===== config.mk =====
export PLATFORM = ihp-sg13g2
export DESIGN_NAME = ft245_fifo_responder
export DESIGN_NICKNAME = d
export VERILOG_FILES = /design/src/rtl/ft245_pkg.sv /design/src/rtl/ft245_sync_fifo.sv /design/src/rtl/ft245_fifo_responder.sv
export SDC_FILE = /design/constraint.sdc
export NUM_CORES = 1
export LEC_CHECK = 0
export BUFFER_PORTS_ARGS = -buffer_cell sg13g2_buf_4
export CAP_MARGIN = 40
export CORE_AREA = 18 18 277 280
export CTS_BUF_LIST = sg13g2_buf_8
export DETAILED_ROUTE_END_ITERATION = 12
export DIE_AREA = 0 0 295 298
export PLACE_DENSITY = 0.6
export SYNTH_ARGS = -nofsm -noshare
export SYNTH_HDL_FRONTEND = slang
export SYNTH_HIERARCHICAL = 1
export SYNTH_SLANG_ARGS = --single-unit

===== constraint.sdc =====
create_clock -name clk -period 1.6 [get_ports clk]
set_input_delay 0.4 -clock clk [delete_from_list [all_inputs] [get_ports clk]]
set_output_delay 0.4 -clock clk [all_outputs]
set_load 0.1 [all_outputs]

===== src/rtl/ft245_pkg.sv =====
// Shared FSM encodings and default geometry for the FT245-style FIFO responder.
package ft245_pkg;

  localparam int DEFAULT_DATA_WIDTH = 8;
  localparam int DEFAULT_DEPTH      = 16;
  localparam int DEFAULT_T_PRE      = 2;

  typedef enum logic [1:0] {
    RD_IDLE   = 2'd0,
    RD_ACTIVE = 2'd1,
    RD_PRE    = 2'd2
  } rd_state_t;

  typedef enum logic [1:0] {
    WR_IDLE   = 2'd0,
    WR_ACTIVE = 2'd1,
    WR_PRE    = 2'd2
  } wr_state_t;

  typedef struct packed {
    rd_state_t rd;
    wr_state_t wr;
  } side_state_t;

endpackage


===== src/rtl/ft245_sync_fifo.sv =====
// Single-clock circular buffer with occupancy count; DEPTH must be a power of 2
// so the pointers wrap naturally.
module ft245_sync_fifo #(
  parameter int WIDTH = 8,
  parameter int DEPTH = 16
) (
  input  logic                     clk,
  input  logic                     rst_n,
  input  logic                     push,
  input  logic [WIDTH-1:0]         push_data,
  input  logic                     pop,
  output logic [WIDTH-1:0]         head,
  output logic [$clog2(DEPTH):0]   count,
  output logic                     full,
  output logic                     empty
);

  localparam int AW = $clog2(DEPTH);
  localparam logic [AW:0] ONE      = (AW + 1)'(1);
  localparam logic [AW:0] FULL_CNT = (AW + 1)'(DEPTH);

  logic [WIDTH-1:0] mem [DEPTH];
  logic [AW-1:0]    wr_ptr;
  logic [AW-1:0]    rd_ptr;
  logic             push_en;
  logic             pop_en;

  assign full    = (count == FULL_CNT);
  assign empty   = (count == '0);
  assign push_en = push & ~full;
  assign pop_en  = pop & ~empty;
  assign head    = mem[rd_ptr];

  always_ff @(posedge clk) begin
    if (push_en) mem[wr_ptr] <= push_data;
  end

  always_ff @(posedge clk or negedge rst_n) begin
    if (!rst_n) begin
      wr_ptr <= '0;
      rd_ptr <= '0;
      count  <= '0;
    end else begin
      if (push_en) wr_ptr <= wr_ptr + 1'b1;
      if (pop_en)  rd_ptr <= rd_ptr + 1'b1;
      case ({push_en, pop_en})
        2'b10:   count <= count + ONE;
        2'b01:   count <= count - ONE;
        default: count <= count;
      endcase
    end
  end

endmodule


===== src/rtl/ft245_fifo_responder.sv =====
// Device side of an FT245-style async FIFO bus: host strobes read/write bytes,
// a local source fills the RX buffer and a local sink drains the TX buffer.
module ft245_fifo_responder
  import ft245_pkg::*;
#(
  parameter int DATA_WIDTH = DEFAULT_DATA_WIDTH,
  parameter int DEPTH      = DEFAULT_DEPTH,
  parameter int T_PRE      = DEFAULT_T_PRE
) (
  input  logic                    clk,
  input  logic                    rst,
  output logic                    oFIFO_RXF_n,
  input  logic                    iFIFO_RD_n,
  output logic [DATA_WIDTH-1:0]   oFIFO_RD_DATA,
  output logic                    oFIFO_RD_OE,
  output logic                    oFIFO_TXE_n,
  input  logic                    iFIFO_WR_n,
  input  logic [DATA_WIDTH-1:0]   iFIFO_WR_DATA,
  input  logic [DATA_WIDTH-1:0]   iSRC_DATA,
  input  logic                    iSRC_VALID,
  output logic                    oSRC_READY,
  output logic [DATA_WIDTH-1:0]   oSNK_DATA,
  output logic                    oSNK_VALID,
  input  logic                    iSNK_READY,
  output logic [$clog2(DEPTH):0]  oRX_COUNT,
  output logic [$clog2(DEPTH):0]  oTX_COUNT,
  output logic                    oPROTO_ERR,
  output side_state_t             dbg_state
);

  localparam int PW = (T_PRE > 1) ? $clog2(T_PRE + 1) : 1;
  localparam logic [PW-1:0] PRE_LOAD = PW'(T_PRE - 1);

  // Handshake rule (source and sink): a word moves on a clock edge where
  // valid and ready are both high; ready never depends on valid.

  rd_state_t rd_state, rd_next;
  wr_state_t wr_state, wr_next;
  logic [PW-1:0] rd_pre_cnt, wr_pre_cnt;
  logic rd_prev, wr_prev, rd_armed, wr_armed;
  logic rd_fall, rd_rise, wr_fall, wr_rise;
  logic rd_err, wr_err;
  logic rx_push, rx_pop, rx_full, rx_empty;
  logic tx_push, tx_pop, tx_full, tx_empty;
  logic [DATA_WIDTH-1:0] rx_head, tx_head;

  // A strobe held low through reset only counts once it has been seen high.
  assign rd_fall = rd_armed & rd_prev & ~iFIFO_RD_n;
  assign rd_rise = ~rd_prev & iFIFO_RD_n;
  assign wr_fall = wr_armed & wr_prev & ~iFIFO_WR_n;
  assign wr_rise = ~wr_prev & iFIFO_WR_n;

  assign oFIFO_RXF_n = (rd_state != RD_IDLE) | rx_empty;
  assign oFIFO_TXE_n = (wr_state != WR_IDLE) | tx_full;
  assign oFIFO_RD_OE = (rd_state == RD_ACTIVE);
  assign oSRC_READY  = ~rx_full;
  assign rx_push     = iSRC_VALID & oSRC_READY;
  assign oSNK_VALID  = ~tx_empty;
  assign oSNK_DATA   = tx_head;
  assign tx_pop      = oSNK_VALID & iSNK_READY;
  assign dbg_state   = '{rd: rd_state, wr: wr_state};

  always_comb begin
    rd_next = rd_state;
    rx_pop  = 1'b0;
    rd_err  = 1'b0;
    case (rd_state)
      RD_IDLE: begin
        if (rd_fall) begin
          if (!rx_empty) rd_next = RD_ACTIVE;
          else           rd_err  = 1'b1;
        end
      end
      RD_ACTIVE: begin
        if (rd_rise) begin
          rd_next = RD_PRE;
          rx_pop  = 1'b1;
        end
      end
      RD_PRE: begin
        if (rd_pre_cnt == '0) rd_next = RD_IDLE;
        if (rd_fall)          rd_err  = 1'b1;
      end
      default: rd_next = RD_IDLE;
    endcase
  end

  always_comb begin
    wr_next = wr_state;
    tx_push = 1'b0;
    wr_err  = 1'b0;
    case (wr_state)
      WR_IDLE: begin
        if (wr_fall) begin
          if (!tx_full) begin
            wr_next = WR_ACTIVE;
            tx_push = 1'b1;
          end else begin
            wr_err = 1'b1;
          end
        end
      end
      WR_ACTIVE: begin
        if (wr_rise) wr_next = WR_PRE;
      end
      WR_PRE: begin
        if (wr_pre_cnt == '0) wr_next = WR_IDLE;
        if (wr_fall)          wr_err  = 1'b1;
      end
      default: wr_next = WR_IDLE;
    endcase
  end

  always_ff @(posedge clk or negedge rst) begin
    if (!rst) begin
      rd_state      <= RD_IDLE;
      wr_state      <= WR_IDLE;
      rd_pre_cnt    <= '0;
      wr_pre_cnt    <= '0;
      rd_prev       <= 1'b1;
      wr_prev       <= 1'b1;
      rd_armed      <= 1'b0;
      wr_armed      <= 1'b0;
      oFIFO_RD_DATA <= '0;
      oPROTO_ERR    <= 1'b0;
    end else begin
      rd_state <= rd_next;
      wr_state <= wr_next;
      rd_prev  <= iFIFO_RD_n;
      wr_prev  <= iFIFO_WR_n;
      rd_armed <= rd_armed | iFIFO_RD_n;
      wr_armed <= wr_armed | iFIFO_WR_n;
      // Latch the head once so the bus value stays put for the whole strobe.
      if (rd_state == RD_IDLE && rd_next == RD_ACTIVE) oFIFO_RD_DATA <= rx_head;
      if (rd_state != RD_PRE && rd_next == RD_PRE)    rd_pre_cnt <= PRE_LOAD;
      else if (rd_state == RD_PRE && rd_pre_cnt != '0) rd_pre_cnt <= rd_pre_cnt - 1'b1;
      if (wr_state != WR_PRE && wr_next == WR_PRE)    wr_pre_cnt <= PRE_LOAD;
      else if (wr_state == WR_PRE && wr_pre_cnt != '0) wr_pre_cnt <= wr_pre_cnt - 1'b1;
      if (rd_err || wr_err || (!iFIFO_RD_n && !iFIFO_WR_n)) oPROTO_ERR <= 1'b1;
    end
  end

  ft245_sync_fifo #(.WIDTH(DATA_WIDTH), .DEPTH(DEPTH)) u_rx_fifo (
    .clk       (clk),
    .rst_n     (rst),
    .push      (rx_push),
    .push_data (iSRC_DATA),
    .pop       (rx_pop),
    .head      (rx_head),
    .count     (oRX_COUNT),
    .full      (rx_full),
    .empty     (rx_empty)
  );

  ft245_sync_fifo #(.WIDTH(DATA_WIDTH), .DEPTH(DEPTH)) u_tx_fifo (
    .clk       (clk),
    .rst_n     (rst),
    .push      (tx_push),
    .push_data (iFIFO_WR_DATA),
    .pop       (tx_pop),
    .head      (tx_head),
    .count     (oTX_COUNT),
    .full      (tx_full),
    .empty     (tx_empty)
  );

endmodule

* Yosys cells after proc, flatten, opt, wreduce, memory -nomap -nowiden *
Memory sizes are Yosys's and may differ from the RTL's. A register that Yosys moved wholly into a read port is not among the register bits.
Index checks and enable logic that the tools add are counted.
Widths: inputs -> output; s select.

cells by class
  $add $sub $neg = 10
  multipliers = 0
  div/mod/pow operators = 0
  magnitude comparators = 0
  equality and inequality tests = 15
  shift-type cells = 0
  muxes and demuxes = 33
  bitwise logic cells = 24
  reductions and logical operators = 25

operator list
  cell                 number
  $mux 2               12
  $pmux 5 s2           2
  $add 4x1->4 const B  4
  $reduce_bool 2->1    8
  $mux 1               15
  $and 1x1->1          12
  $eq 2x2->1 const B   6
  $pmux 2 s3           2
  $add 5x1->5 const B  2
  $eq 2x1->1 const B   5
  $eq 5x5->1 const B   2
  $logic_not 5->1      2
  $sub 5x1->5 const B  2
  $logic_not 2->1      4
  $not 1->1            8
  $logic_and 1x1->1    6
  $ne 2x2->1 const B   2
  $or 1x1->1           4
  $pmux 1 s2           2
  $sub 2x1->2 const B  2
  $logic_not 1->1      3
  $logic_or 1x1->1     2

word-level totals
  register bits after elaboration = 39
  latch bits = 0
  RAM bits = 256
  ROM bits = 0
  output and inout port bits = 36
  word-level logic and storage cells = 124
  memories kept = 2

memory list
  memory         depth  width  read ports  clocked after memory_dff  wr ports  RTL line               text
  u_rx_fifo.mem  16     8      1           1                         1         ft245_sync_fifo.sv:22  logic [WIDTH-1:0] mem [DEPTH];
  u_tx_fifo.mem  16     8      1           0                         1         ft245_sync_fifo.sv:22

* Depth between registers and ports, before layout *
Gate-level depths: netlist of the first run.

  depth in word-level cells = 7
  depth in mapped cells = 13

* Modules after synthesis *
The synthesis of the first run kept the hierarchy.

modules (own cells, without submodules)
  module                       instances  cells each  area each (um^2)
  ft245_sync_fifo (u_tx_fifo)  1          495         12401.2
  ft245_sync_fifo (u_rx_fifo)  1          496         12399.3
  ft245_fifo_responder         1          88          1691.0

* Worst setup path after synthesis of the first run *
Ideal clock, no wire load.

  path type = register to register
  start = reg rd_state[0]
  end = reg u_rx_fifo.count[2]
  library setup time = 0.139 ns
  data arrival time = 2.010 ns
  setup slack = -0.550 ns
  stages on the path, launching flop included = 8
  buffers on the path = 1
  clock period less this slack = 2.150 ns
  cells stage by stage = dfrbpq_1 nor2b_1 nand3_1 inv_1 buf_1 nor2b_1 a22oi_1 xnor2_1

between the ends
  word-level cells in the longest chain between the ends = 5
  elaborated cells between the ends (all ways) = 7
  those cells by class = 3 x eq/ne; 2 x mux; 1 x bitwise; 1 x reduce/logical

RTL lines
  item                                             RTL line                     text
  start, declared                                  ft245_fifo_responder.sv:37   rd_state_t rd_state, rd_next;
  start signal, assigned                           ft245_fifo_responder.sv:127  rd_state <= rd_next;
  $eq 2x1->1 (*)                                   --
  named net oFIFO_RD_OE                            ft245_fifo_responder.sv:15   output logic oFIFO_RD_OE,
  $mux 1 (*)                                       ft245_fifo_responder.sv:67   case (rd_state)
  named net rx_pop                                 ft245_fifo_responder.sv:43   logic rx_push, rx_pop, rx_full, rx_empty;
  $and 1x1->1 (*)                                  ft245_sync_fifo.sv:31        assign pop_en = pop & ~empty;
  $eq 2x1->1 or $eq 2x2->1 (tied branches)         ft245_sync_fifo.sv:46        case ({push_en, pop_en})
  $pmux 5 s2 or $reduce_bool 2->1 (tied branches)  --
  end signal, assigned                             ft245_sync_fifo.sv:47        2'b10: count <= count + ONE;
  end signal, assigned                             ft245_sync_fifo.sv:48        2'b01: count <= count - ONE;
  end signal, assigned                             ft245_sync_fifo.sv:49        default: count <= count;
  end, declared                                    ft245_sync_fifo.sv:13        output logic [$clog2(DEPTH):0] count,

Mark *: on every way through the listed nets, which the timed path passes. The rest lies on a longest branch.
A chain may end at the register's enable or synchronous reset.

* Final worst setup path of the first run *
  start = reg u_tx_fifo.rd_ptr[0]
  end = out oSNK_DATA[0]

between the ends
  word-level cells in the longest chain between the ends = 1

RTL lines
  item                    RTL line                    text
  start, declared         ft245_sync_fifo.sv:24       logic [AW-1:0] rd_ptr;
  start signal, assigned  ft245_sync_fifo.sv:45       if (pop_en) rd_ptr <= rd_ptr + 1'b1;
  $mem_v2 16x8            --
  end, declared           ft245_fifo_responder.sv:22  output logic [DATA_WIDTH-1:0] oSNK_DATA,

Every way passes these cells.

==> load_flow_metrics.sql, run 1 <==
INSERT INTO impl_metrics (metric_group, metric, value, unit) VALUES
('pwr', 'leakagePower', '2480', 'nW'),
('grt', 'globalRouteTotalUtil', '6.59', '%'),
('grt', 'antenna_violations_before_repair', '0', ''),
('placed_design', 'dp_cells', '1427', ''),
('worst_setup_path', 'crit_type', 'reg2out', ''),
('floorplanning', 'core_region_area', '67500', 'µm²'),
('sta', 'fmaxAchievable', '0.543', 'GHz'),
('status', 'run_status', 'finished with violations', ''),
('synthesis', 'synthesis.area_per_instance', '24.6', 'µm²'),
('pwr', 'share_seq_of_total_power', '52.6', '%'),
('pwr', 'clockPowerShare', '13.7', '%'),
('pwr', 'power_density', '973', 'nW/µm²'),
('synthesis', 'netlist_area', '26500', 'µm²'),
('sta', 'hold_viol_final', '0', ''),
('sta', 'layout_setup_ws', '-242', 'ps'),
('sta', 'post-route-min-period', '1840', 'ps'),
('pwr', 'power.net_switching', '8.01', 'mW'),
('worst_setup_path', 'rrSetupSlack', '130', 'ps'),
('worst_setup_path', 'critPathMaxFanout', '8', ''),
('grt', 'first_global_vias', '9511', ''),
('cells_and_area', 'num-nets-final', '1513', ''),
('cts', 'clk_pin_slew_worst_paths', '30', 'ps'),
('detailed_routing', 'post-route-drc-count', '0', ''),
('detailed_routing', 'number_of_search_and_repair_iterations_in_the_first_detailed_routing_pass', '4', ''),
('worst_setup_path', 'critical-path-top-delay-family', 'multiplexers', ''),
('floorplanning', 'dieArea', '87900', 'µm²'),
('detailed_routing', 'via_count', '8678', ''),
('synthesis', 'synthesis.instances', '1079', ''),
('detailed_routing', 'antenna_violating_nets_post_route', '0', ''),
('cts', 'hold_buffer_count_at_cts', '0', ''),
('run', 'maxCapViolCount', '0', ''),
('cts', 'cts-buffers-inserted', '47', ''),
('worst_hold_path', 'hold_class', 'in2reg', ''),
('worst_setup_path', 'critPathLaunchType', 'register', ''),
('sta', 'finClkSkew', '10.8', 'ps'),
('cts', 'cts.sink_count', '303', ''),
('worst_setup_path', 'critical-path-slowest-cell', 'mux4_1', ''),
('cells_and_area', 'antenna_cells_inserted', '0', ''),
('synthesis', 'ys_seq_area_share', '56.0', '%'),
('grt', 'grt_first_pass_wirelength', '67.8', 'mm'),
('grt', 'grt_max_degree', '9', ''),
('synthesis', 'ys_warn_count', '5', ''),
('synthesis', 'yosys_register_bits', '303', ''),
('detailed_routing', 'post_drt_wl_per_cell', '29.6', 'µm'),
('sta', 'relSlewSlack', '88.2', '%'),
('cells_and_area', 'share_of_layout_cells_above_drive_strength_1', '15.4', '%'),
('worst_setup_path', 'cp_cell_sequence', 'buf_8 -> buf_16 -> buf_1 -> buf_8 -> mux4_1 -> mux4_1 -> buf_8', ''),
('pwr', 'max-vdd-ir-drop', '13.1', 'mV'),
('synthesis', 'synth.distinct_cells', '38', ''),
('pwr', 'power.share.combinational', '33.7', '%'),
('worst_setup_path', 'max_stage_delay', '250', 'ps'),
('cts', 'cts_root_buffer', 'buf_8', ''),
('detailed_routing', 'vias_per_cell', '5.82', ''),
('placed_design', 'placement.io_buffers', '57', ''),
('sta', 'setup-violations-final', '8', ''),
('worst_setup_path', 'cp-end-kind', 'primary output', ''),
('sta', 'tightest_slew', '295', 'ps'),
('detailed_routing', 'totalWireLength', '44.1', 'mm'),
('grt', 'grt_overflow_total', '0', ''),
('sta', 'slew_violations', '0', ''),
('cts', 'clock_tree.htree_level_count', '3', ''),
('cells_and_area', 'final_cell_area', '31000', 'µm²'),
('pwr', 'intPower', '22.2', 'mW'),
('cells_and_area', 'area_delta_synth_final', '17.1', '%'),
('pwr', 'sw_frac_of_total', '26.5', '%'),
('sta', 'timing.final.crit_share', '115', '%'),
('floorplanning', 'initial_utilization', '39.3', '%'),
('status', 'violations_in_the_final_reports', 'setup timing', ''),
('floorplanning', 'floorplan.rows', '69', ''),
('cts', 'tritoncts', 'built', ''),
('placed_design', 'post_dp_cell_area', '29400', 'µm²');
-- area by class of cell --
class | count | area, µm²
inverter | 25 | 147
clock inverter | 1 | 5.44
clock buffer | 49 | 1160
fill | 3800 | 36400
tie | 256 | 1860
multi-input combinational | 638 | 10100
timing repair buffer | 220 | 2850
sequential | 303 | 14900
-- kinds of logic after synthesis --
| kind of cell | count (synthesis) | share of synthesized area, % |
|---|---|---|
| flip-flops | 303 | 56.0 |
| buffers and inverters | 136 | 5.97 |
| XOR/XNOR | 19 | 1.04 |
| AO/OA/AOI/OAI | 90 | 3.35 |
| other | 2 | 0.0548 |
| AND/OR/NAND/NOR | 203 | 7.23 |
| multiplexers | 326 | 26.3 |
-- stage by stage --
stage | utilization [%] | TNS [ps] | setup slack, ps | power, mW | hold WS, ps
global placement | 43.6 | 0 | 9.34 | 25.6 | 275
detailed placement | 43.6 | 0 | 22.1 | 25.7 | 285
finish | 46.0 | -1550 | -242 | 30.2 | 286
floorplan | - | -10720 | -204 | 23.5 | 266
global route | 46.0 | -2610 | -363 | 31.6 | 247
CTS | 45.8 | -1940 | -274 | 30.3 | 254
-- final timing paths --
path / start / endpoint / cells past startpoint
min in group asynchronous: rst / u_rx_fifo/wr_ptr[3] / 1
max in group asynchronous: rst / u_tx_fifo/wr_ptr[3] / 3
worst max-delay path: u_tx_fifo/rd_ptr[0] / oSNK_DATA[0] / 7
worst min-delay path: iFIFO_RD_n / rd_prev / 2
worst max register to register: u_tx_fifo/count[0] / u_tx_fifo/mem[4][4] / 10
worst min register to register: rd_pre_cnt[1] / rd_pre_cnt[1] / 2
-- registers in the layout (all words and copies together), names as in the netlist, 4 cells and up --
signal and count:
u_rx_fifo/mem 128, u_tx_fifo/mem 128, oFIFO_RD_DATA 8, u_rx_fifo/count 5, u_tx_fifo/count 5, u_rx_fifo/rd_ptr 4, u_rx_fifo/wr_ptr 4, u_tx_fifo/rd_ptr 4
u_tx_fifo/wr_ptr 4
-- cells in the final DEF, fill, tap and decap left out, types with 4 or more instances in the layout --
cell type and n:
xnor2_1 13, nor3_1 6, dfrbpq_1 289, buf_4 61, a221oi_1 6, nor2b_1 11
nor4_2 6, nand2_1 25, nand3_1 28, mux2_1 273, and2_1 8, nand2b_1 31
nand2_2 13, o21ai_1 43, nor2_1 26, nor3_2 5, dfrbpq_2 14, or3_1 12
inv_1 22, xor2_1 6, nand3b_1 4, a22oi_1 15, mux4_1 53, tiehi 256
a21oi_1 21, buf_1 92, nor4_1 5, buf_2 24, buf_8 89, or2_1 10
nor2_2 4
-- power by group through the flow --
stage                     combinational [mW]  clock, mW  sequential (mW)
after floorplan                         7.17          0             16.3
after global placement                  9.56          0             16.0
after detailed placement                9.64          0             16.0
after CTS                               10.1       4.23             16.0
after global routing                    10.9       4.51             16.2
final                                   10.2       4.15             15.9
-- metal layers --
| layer | routed length [µm] | global-route usage [%] | up-vias |
|---|---|---|---|
| Metal5 | 0 | 0 | - |
| Metal4 | 415 | 0 | 0 |
| Metal3 | 18900 | 10.5 | 57 |
| Metal2 | 24800 | 16.4 | 3908 |
| Metal1 | - | - | 4713 |
-- what timing repair did --
action / in CTS / in global routing
resized for setup: 26 / 12
setup endpoints to repair: 9 / 123
setup buffers: 6 / 10
endpoints found under the hold margin: 0 / 0
pin swaps: 7 / 13
-- cells in the mapped netlist (all sizes together) --
cell | instances | area (µm²)
or2 | 10 | 90.7
nor2 | 30 | 225
dlygate4sd2 | 8 | 116
nand4 | 1 | 10.9
and3 | 1 | 12.7
inv | 25 | 136
mux2 | 273 | 4950
nand3b | 4 | 50.8
a21oi | 23 | 209
xor2 | 6 | 87.1
xnor2 | 13 | 189
a22oi | 15 | 163
nor2b | 13 | 122
tiehi | 2 | 14.5
nor4 | 11 | 185
nand3 | 28 | 254
and2 | 9 | 81.6
or4 | 3 | 43.5
a21o | 3 | 39.9
buf | 103 | 1330
or3 | 12 | 152
nand2 | 38 | 276
nand2b | 31 | 281
mux4 | 53 | 2020
o21ai | 43 | 390
and4 | 1 | 16.3
nor3 | 11 | 114
a221oi | 6 | 87.1
dfrbpq | 303 | 14800
(Power assumes the default switching activity.)
==> inputs of run 2 (changes only) <==
--- a/config.mk
+++ b/config.mk
@@ -8,7 +8,6 @@
 export BUFFER_PORTS_ARGS = -buffer_cell sg13g2_buf_4
 export CAP_MARGIN = 40
 export CORE_AREA = 18 18 277 280
-export CTS_BUF_LIST = sg13g2_buf_8
 export DETAILED_ROUTE_END_ITERATION = 12
 export DIE_AREA = 0 0 295 298
 export PLACE_DENSITY = 0.6
==> run 2 against run 1 <==
  * The run still ends with setup timing unresolved
  * Global-route usage about the same
  * Fmax shrank 0.57%
  * Critical path depth unchanged
  * Core utilization is 1.5 points higher
  * Via count is 0.30% lower
  * Count of clock-buffer cells in the layout unchanged
  * Clock skew is 0.60 ps higher
  * Worst setup slack got worse by 10 ps
  * Critical endpoint unchanged
  * Largest power group unchanged
==> load_flow_metrics.sql, run 2 (same netlist as run 1, synthesis figures left out) <==
INSERT INTO impl_metrics (metric_group, metric, value, unit) VALUES
('cts', 'tritoncts', 'built', ''),
('detailed_routing', 'post_drt_wl_per_cell', '29.6', 'µm'),
('worst_setup_path', 'critical-path-slowest-cell', 'mux4_1', ''),
('sta', 'tightest_slew', '287', 'ps'),
('worst_setup_path', 'crit_path_arrival_time', '1450', 'ps'),
('sta', 'unrepaired_setup_endpoints_after_global_routing', 'yes', ''),
('placed_design', 'dp_cells', '1427', ''),
('placed_design', 'placement.io_buffers', '57', ''),
('cells_and_area', 'share_of_layout_cells_above_drive_strength_1', '15.7', '%'),
('floorplanning', 'initial_utilization', '39.3', '%'),
('cells_and_area', 'biggestRegsByFlops', 'u_rx_fifo/mem x128, u_tx_fifo/mem x128, oFIFO_RD_DATA x8', ''),
('detailed_routing', 'totalWireLength', '44.3', 'mm'),
('cells_and_area', 'final.fill_count', '3722', ''),
('cts', 'max-clock-path-buffers', '3', ''),
('cells_and_area', 'num-nets-final', '1516', ''),
('cts', 'cts.sink_count', '303', ''),
('placed_design', 'gp_routability_congestion', '0.450', ''),
('detailed_routing', 'topRoutingLayerUsed', 'Metal4', ''),
('worst_setup_path', 'cp-end-kind', 'primary output', ''),
('cells_and_area', 'sequential_cell_area', '14900', 'µm²'),
('pwr', 'leakagePower', '2450', 'nW'),
('worst_setup_path', 'crit_type', 'reg2out', ''),
('floorplanning', 'design.portCount', '58', ''),
('status', 'violations_in_the_final_reports', 'setup timing', ''),
('grt', 'grt_max_degree', '9', ''),
('pwr', 'power_density', '1010', 'nW/µm²'),
('cells_and_area', 'layout.cells.non_filler', '1495', ''),
('cts', 'clock_tree.htree_level_count', '3', ''),
('cells_and_area', 'multi_input_area', '10200', 'µm²'),
('detailed_routing', 'post-route-drc-count', '0', ''),
('pwr', 'total_power', '32.4', 'mW'),
('worst_hold_path', 'hold_class', 'in2reg', ''),
('detailed_routing', 'wl_metal4', '433', 'µm'),
('floorplanning', 'floorplan.rows', '69', ''),
('sta', 'slew_violations', '0', ''),
('placed_design', 'preCtsSetupSlack', '22.1', 'ps'),
('detailed_routing', 'detail_route.iter0.violations', '309', ''),
('cells_and_area', 'final_util', '47.4', '%'),
('detailed_routing', 'vias_per_cell', '5.79', ''),
('floorplanning', 'dieArea', '87900', 'µm²'),
('sta', 'hold_viol_final', '0', ''),
('cts', 'cts_root_buffer', 'buf_8', ''),
('sta', 'relSlewSlack', '88.5', '%'),
('sta', 'fmaxAchievable', '0.540', 'GHz'),
('sta', 'setup-violations-final', '8', ''),
('floorplanning', 'die_h', '298', 'µm'),
('worst_setup_path', 'worst-endpoint-required', '1200', 'ps'),
('sta', 'timing.final.crit_share', '116', '%'),
('cts', 'clock_latency', '310', 'ps'),
('detailed_routing', 'via_count', '8652', ''),
('status', 'run_status', 'finished with violations', ''),
('floorplanning', 'n_tap_cell', '0', ''),
('run', 'maxCapViolCount', '0', ''),
('sta', 'finClkSkew', '11.4', 'ps'),
('cells_and_area', 'antenna_cells_inserted', '0', ''),
('grt', 'globalRouteTotalUtil', '6.57', '%'),
('detailed_routing', 'number_of_search_and_repair_iterations_in_the_first_detailed_routing_pass', '4', ''),
('placed_design', 'detailedPlacementHpwl', '33.1', 'mm'),
('worst_setup_path', 'worst_path_most_repeated_cell', 'buf_8', ''),
('detailed_routing', 'antenna_violating_nets_post_route', '0', ''),
('grt', 'first_global_vias', '9462', ''),
('grt', 'grt_overflow_total', '0', ''),
('grt', 'antenna_violations_before_repair', '0', ''),
('cells_and_area', 'layout.cells.most_common', 'dfrbpq_1', ''),
('worst_setup_path', 'cp_cell_sequence', 'buf_8 -> buf_16 -> buf_1 -> buf_8 -> mux4_1 -> mux4_1 -> buf_8', ''),
('detailed_routing', 'metal2Wirelength', '25.0', 'mm'),
('grt', 'grt_first_pass_wirelength', '67.7', 'mm'),
('cells_and_area', 'final_cell_mix', '289 x dfrbpq_1, 273 x mux2_1, 256 x tiehi, 93 x buf_1, 57 x buf_4', ''),
('cts', 'cts-buffers-inserted', '47', ''),
('sta', 'hold-worst-slack', '261', 'ps'),
('detailed_routing', 'metal3_routed_wl', '18.8', 'mm'),
('cells_and_area', 'area_delta_synth_final', '20.8', '%'),
('floorplanning', 'fp.dieW', '295', 'µm'),
('floorplanning', 'core_region_area', '67500', 'µm²'),
('worst_setup_path', 'max_stage_delay', '250', 'ps'),
('sta', 'layout_setup_ws', '-253', 'ps'),
('worst_setup_path', 'critPathLaunchType', 'register', ''),
('sta', 'pins_over_their_fanout_limit', '0', ''),
('sta', 'post-route-min-period', '1850', 'ps'),
('pwr', 'max-vdd-ir-drop', '9.81', 'mV'),
('worst_setup_path', 'critPathMaxFanout', '8', ''),
('cts', 'clk_pin_slew_worst_paths', '30', 'ps');
==> run 2: cell count changes in the layout (fill, tap and decap cells not counted) <==
| cell | previous run | this run |
|---|---|---|
| nor4_1 | 5 | 4 |
| nor4_2 | 6 | 7 |
| nor2_1 | 26 | 25 |
| buf_1 | 92 | 93 |
| buf_16 | 3 | 44 |
| buf_4 | 61 | 57 |
| buf_8 | 89 | 53 |
| nor2_2 | 4 | 5 |
| buf_2 | 24 | 25 |
==> run 2: path summary, 6_finish.rpt <==
check	from	endpoint	slack, ps	depth (start not counted)
max	u_tx_fifo/rd_ptr[0]	oSNK_DATA[0]	-250	7
min	iFIFO_RD_n	rd_prev	260	2
max reg2reg	u_tx_fifo/count[0]	u_tx_fifo/mem[4][4]	80	10
min reg2reg	rd_pre_cnt[1]	rd_pre_cnt[1]	290	2
max in group asynchronous	rst	u_tx_fifo/wr_ptr[3]	830	3
min in group asynchronous	rst	u_rx_fifo/wr_ptr[2]	310	1
==> run 2: report_power, final <==
group / internal [mW] / total [mW] / switching [mW]
registers: 14.7 / 15.9 / 1.25
logic: 5.37 / 10.3 / 4.91
clock network: 4.03 / 6.22 / 2.18
==> run 2: timing repair <==
item | 4_1_cts | 5_1_grt
setup buffers | 6 | 13
setup endpoints to repair | 11 | 106
pin swaps | 7 | 15
hold buffers | 0 | 0
gates resized for setup | 28 | 20
==> run 2: per-stage QoR <==
stage | instance area, µm² | setup TNS (ps)
floorplan | 28700 | -10720
global placement | 29400 | 0
detailed placement | 29400 | 0
CTS | 31800 | -2050
global route | 32000 | -2780
finish | 32000 | -1670
==> run 2: layout make-up <==
type	count	share of cell area [%]
repair buffers	223	9.21
tie cells	256	5.80
clock inverters	1	0.0170
inverters	25	0.459
clock buffers	49	6.33
flip-flops and latches	303	46.4
multi-input cells	638	31.7
==> run 2: worst max-delay path: cells and delay by family, from the launching register on <==
family / cells / cell delay, ps
buffers and inverters: 5 / 470
flip-flops: 1 / 190
multiplexers: 2 / 480
==> run 2: per-layer routing <==
layer	vias up	GRT usage, %
Metal5	-	0
Metal4	0	0
Metal3	67	10.4
Metal2	3863	16.4
Metal1	4722	-
==> inputs of run 3 (changes only) <==
--- a/config.mk
+++ b/config.mk
@@ -11,6 +11,7 @@
 export DETAILED_ROUTE_END_ITERATION = 12
 export DIE_AREA = 0 0 295 298
 export PLACE_DENSITY = 0.6
+export SETUP_SLACK_MARGIN = 0.02
 export SYNTH_ARGS = -nofsm -noshare
 export SYNTH_HDL_FRONTEND = slang
 export SYNTH_HIERARCHICAL = 1
==> run 3 against run 2 <==
  * The run still ends with setup timing unresolved
  * Sequential share of layout area increased by 0.20 points
  * Fmax is 2.9% higher
  * Critical path depth grew 2
  * Critical endpoint is now oSNK_DATA[3]
  * Highest routed layer unchanged
==> load_flow_metrics.sql, run 3 (same netlist as run 1, synthesis figures left out) <==
INSERT INTO impl_metrics (metric_group, metric, value, unit) VALUES
('status', 'run_status', 'finished with violations', ''),
('floorplanning', 'core_region_area', '67500', 'µm²'),
('detailed_routing', 'detail_route.iter0.violations', '278', ''),
('grt', 'grt_overflow_total', '0', ''),
('cells_and_area', 'share_of_layout_cells_above_drive_strength_1', '15.4', '%'),
('grt', 'grt_most_used_layer', 'Metal2', ''),
('grt', 'antenna_violations_before_repair', '0', ''),
('placed_design', 'detailedPlacementHpwl', '33.2', 'mm'),
('sta', 'post-route-min-period', '1800', 'ps'),
('cells_and_area', 'final.fill_count', '3690', ''),
('floorplanning', 'n_tap_cell', '0', ''),
('cts', 'cts-buffers-inserted', '47', ''),
('status', 'violations_in_the_final_reports', 'setup timing', ''),
('placed_design', 'dp_cells', '1423', ''),
('worst_hold_path', 'hold_class', 'in2reg', ''),
('sta', 'timing.final.crit_share', '113', '%'),
('detailed_routing', 'number_of_search_and_repair_iterations_in_the_first_detailed_routing_pass', '4', ''),
('cells_and_area', 'antenna_cells_inserted', '0', ''),
('worst_setup_path', 'critPathMaxFanout', '8', ''),
('placed_design', 'gp_routability_congestion', '0.450', ''),
('cells_and_area', 'final_cell_area', '31900', 'µm²'),
('worst_setup_path', 'crit_type', 'reg2out', ''),
('detailed_routing', 'post-route-drc-count', '0', ''),
('floorplanning', 'design.portCount', '58', ''),
('worst_setup_path', 'timing.critical_path.buf_inv', '4', ''),
('cells_and_area', 'biggestRegsByFlops', 'u_rx_fifo/mem x128, u_tx_fifo/mem x128, oFIFO_RD_DATA x8', ''),
('pwr', 'total_power', '32.4', 'mW'),
('placed_design', 'post_dp_cell_area', '29600', 'µm²'),
('worst_setup_path', 'critPathLaunchType', 'register', ''),
('cells_and_area', 'final_cell_mix', '289 x dfrbpq_1, 273 x mux2_1, 256 x tiehi, 85 x buf_1, 59 x buf_4', ''),
('worst_setup_path', 'cp_cell_sequence', 'buf_8 -> buf_16 -> nand2b_1 -> o21ai_1 -> a221oi_1 -> buf_2 -> a21oi_2 -> o21ai_1 -> buf_8', ''),
('grt', 'grt_first_pass_wirelength', '68.9', 'mm'),
('detailed_routing', 'post_drt_wl_per_cell', '30.1', 'µm'),
('worst_setup_path', 'critical-path-slowest-cell', 'dfrbpq_2', ''),
('worst_setup_path', 'worst-endpoint-required', '1200', 'ps'),
('pwr', 'max-vdd-ir-drop', '16.2', 'mV'),
('sta', 'finClkSkew', '11.8', 'ps'),
('cts', 'clk_pin_slew_worst_paths', '30', 'ps'),
('sta', 'layout_setup_ws', '-201', 'ps'),
('detailed_routing', 'via_count', '8620', ''),
('floorplanning', 'fp.dieW', '295', 'µm'),
('pwr', 'power_density', '1020', 'nW/µm²'),
('cells_and_area', 'num-nets-final', '1501', ''),
('sta', 'unrepaired_setup_endpoints_after_global_routing', 'yes', ''),
('worst_setup_path', 'crit_path_arrival_time', '1400', 'ps'),
('cts', 'max-clock-path-buffers', '3', ''),
('placed_design', 'placement.io_buffers', '57', ''),
('sta', 'pins_over_their_fanout_limit', '0', ''),
('floorplanning', 'dieArea', '87900', 'µm²'),
('detailed_routing', 'vias_per_cell', '5.82', ''),
('cells_and_area', 'area_delta_synth_final', '20.3', '%'),
('sta', 'fmaxAchievable', '0.555', 'GHz'),
('sta', 'hold_viol_final', '0', ''),
('cts', 'tritoncts', 'built', ''),
('cts', 'clock_tree.htree_level_count', '3', ''),
('floorplanning', 'floorplan.rows', '69', ''),
('sta', 'slew_violations', '0', ''),
('run', 'maxCapViolCount', '0', ''),
('pwr', 'leakagePower', '2470', 'nW'),
('worst_setup_path', 'critical-path-top-delay-family', 'buffers and inverters', ''),
('sta', 'tightest_slew', '353', 'ps'),
('grt', 'globalRouteTotalUtil', '6.68', '%'),
('cts', 'cts_root_buffer', 'buf_8', ''),
('floorplanning', 'initial_utilization', '39.3', '%'),
('detailed_routing', 'totalWireLength', '44.5', 'mm'),
('grt', 'grt_util_metal3', '10.7', '%'),
('worst_setup_path', 'max_stage_delay', '180', 'ps'),
('sta', 'setup-violations-final', '8', ''),
('cts', 'clock_latency', '310', 'ps'),
('grt', 'first_global_vias', '9553', ''),
('detailed_routing', 'antenna_violating_nets_post_route', '0', ''),
('cts', 'cts.sink_count', '303', ''),
('sta', 'hold-worst-slack', '273', 'ps'),
('cells_and_area', 'layout.cells.most_common', 'dfrbpq_1', ''),
('worst_setup_path', 'cp-end-kind', 'primary output', ''),
('grt', 'grt_max_degree', '9', ''),
('floorplanning', 'die_h', '298', 'µm'),
('grt', 'grt_metal4_usage', '0', '%'),
('cells_and_area', 'layout.cells.non_filler', '1480', ''),
('sta', 'relSlewSlack', '85.9', '%'),
('grt', 'grt_use_metal2', '16.5', '%');
-- run 3: final cells by class --
| type | instances | area [µm²] | share of cell area (%) |
|---|---|---|---|
| Clock inverter | 1 | 5.44 | 0.0171 |
| Inverter | 25 | 145 | 0.455 |
| Sequential cell | 303 | 14900 | 46.6 |
| Tie cell | 256 | 1860 | 5.83 |
| Clock buffer | 49 | 2030 | 6.36 |
| Multi-Input combinational cell | 638 | 10200 | 31.9 |
| Timing Repair Buffer | 208 | 2810 | 8.81 |
-- run 3: repair_timing --
action / 4_1_cts / 5_1_grt
endpoints found under the setup margin: 10 / 82
hold buffers: 0 / 0
resized for setup: 19 / 9
setup buffers: 1 / 6
pin swaps: 5 / 6
-- run 3: metrics by stage --
step           TNS [ps]  worst slack [ps]  utilization, %
6_report          -1300              -201            47.2
5_1_grt           -2230              -319            47.2
4_1_cts           -1640              -227            47.1
3_5_place_dp          0              22.1            43.8
3_3_place_gp          0              10.5            43.8
2_1_floorplan    -10720              -204               -
-- run 3: report_power, final --
part           internal (mW)  switching, mW  total, mW
Sequential              14.7           1.28       15.9
Clock                   4.03           2.17       6.21
Combinational           5.31           4.90       10.2
Total                   24.0           8.35       32.4
-- run 3: final timing paths --
kind,from,slack [ps],depth (start not counted),endpoint
max in group asynchronous,rst,900,3,u_rx_fifo/rd_ptr[2]
min in group asynchronous,rst,310,1,rd_armed
setup reg to reg,u_rx_fifo/count[1],130,9,u_rx_fifo/mem[14][4]
hold reg to reg,rd_pre_cnt[1],290,2,rd_pre_cnt[1]
setup / recovery,u_tx_fifo/rd_ptr[0],-200,9,oSNK_DATA[3]
hold / removal,iFIFO_RD_n,270,2,rd_prev
-- run 3: routing by layer --
metal	wire length [µm]	share of wire (%)	up-vias
Metal3	19200	43	39
Metal2	25000	56	3891
Metal4	322	0.72	0
Metal1	-	-	4690
Metal5	0	0	-
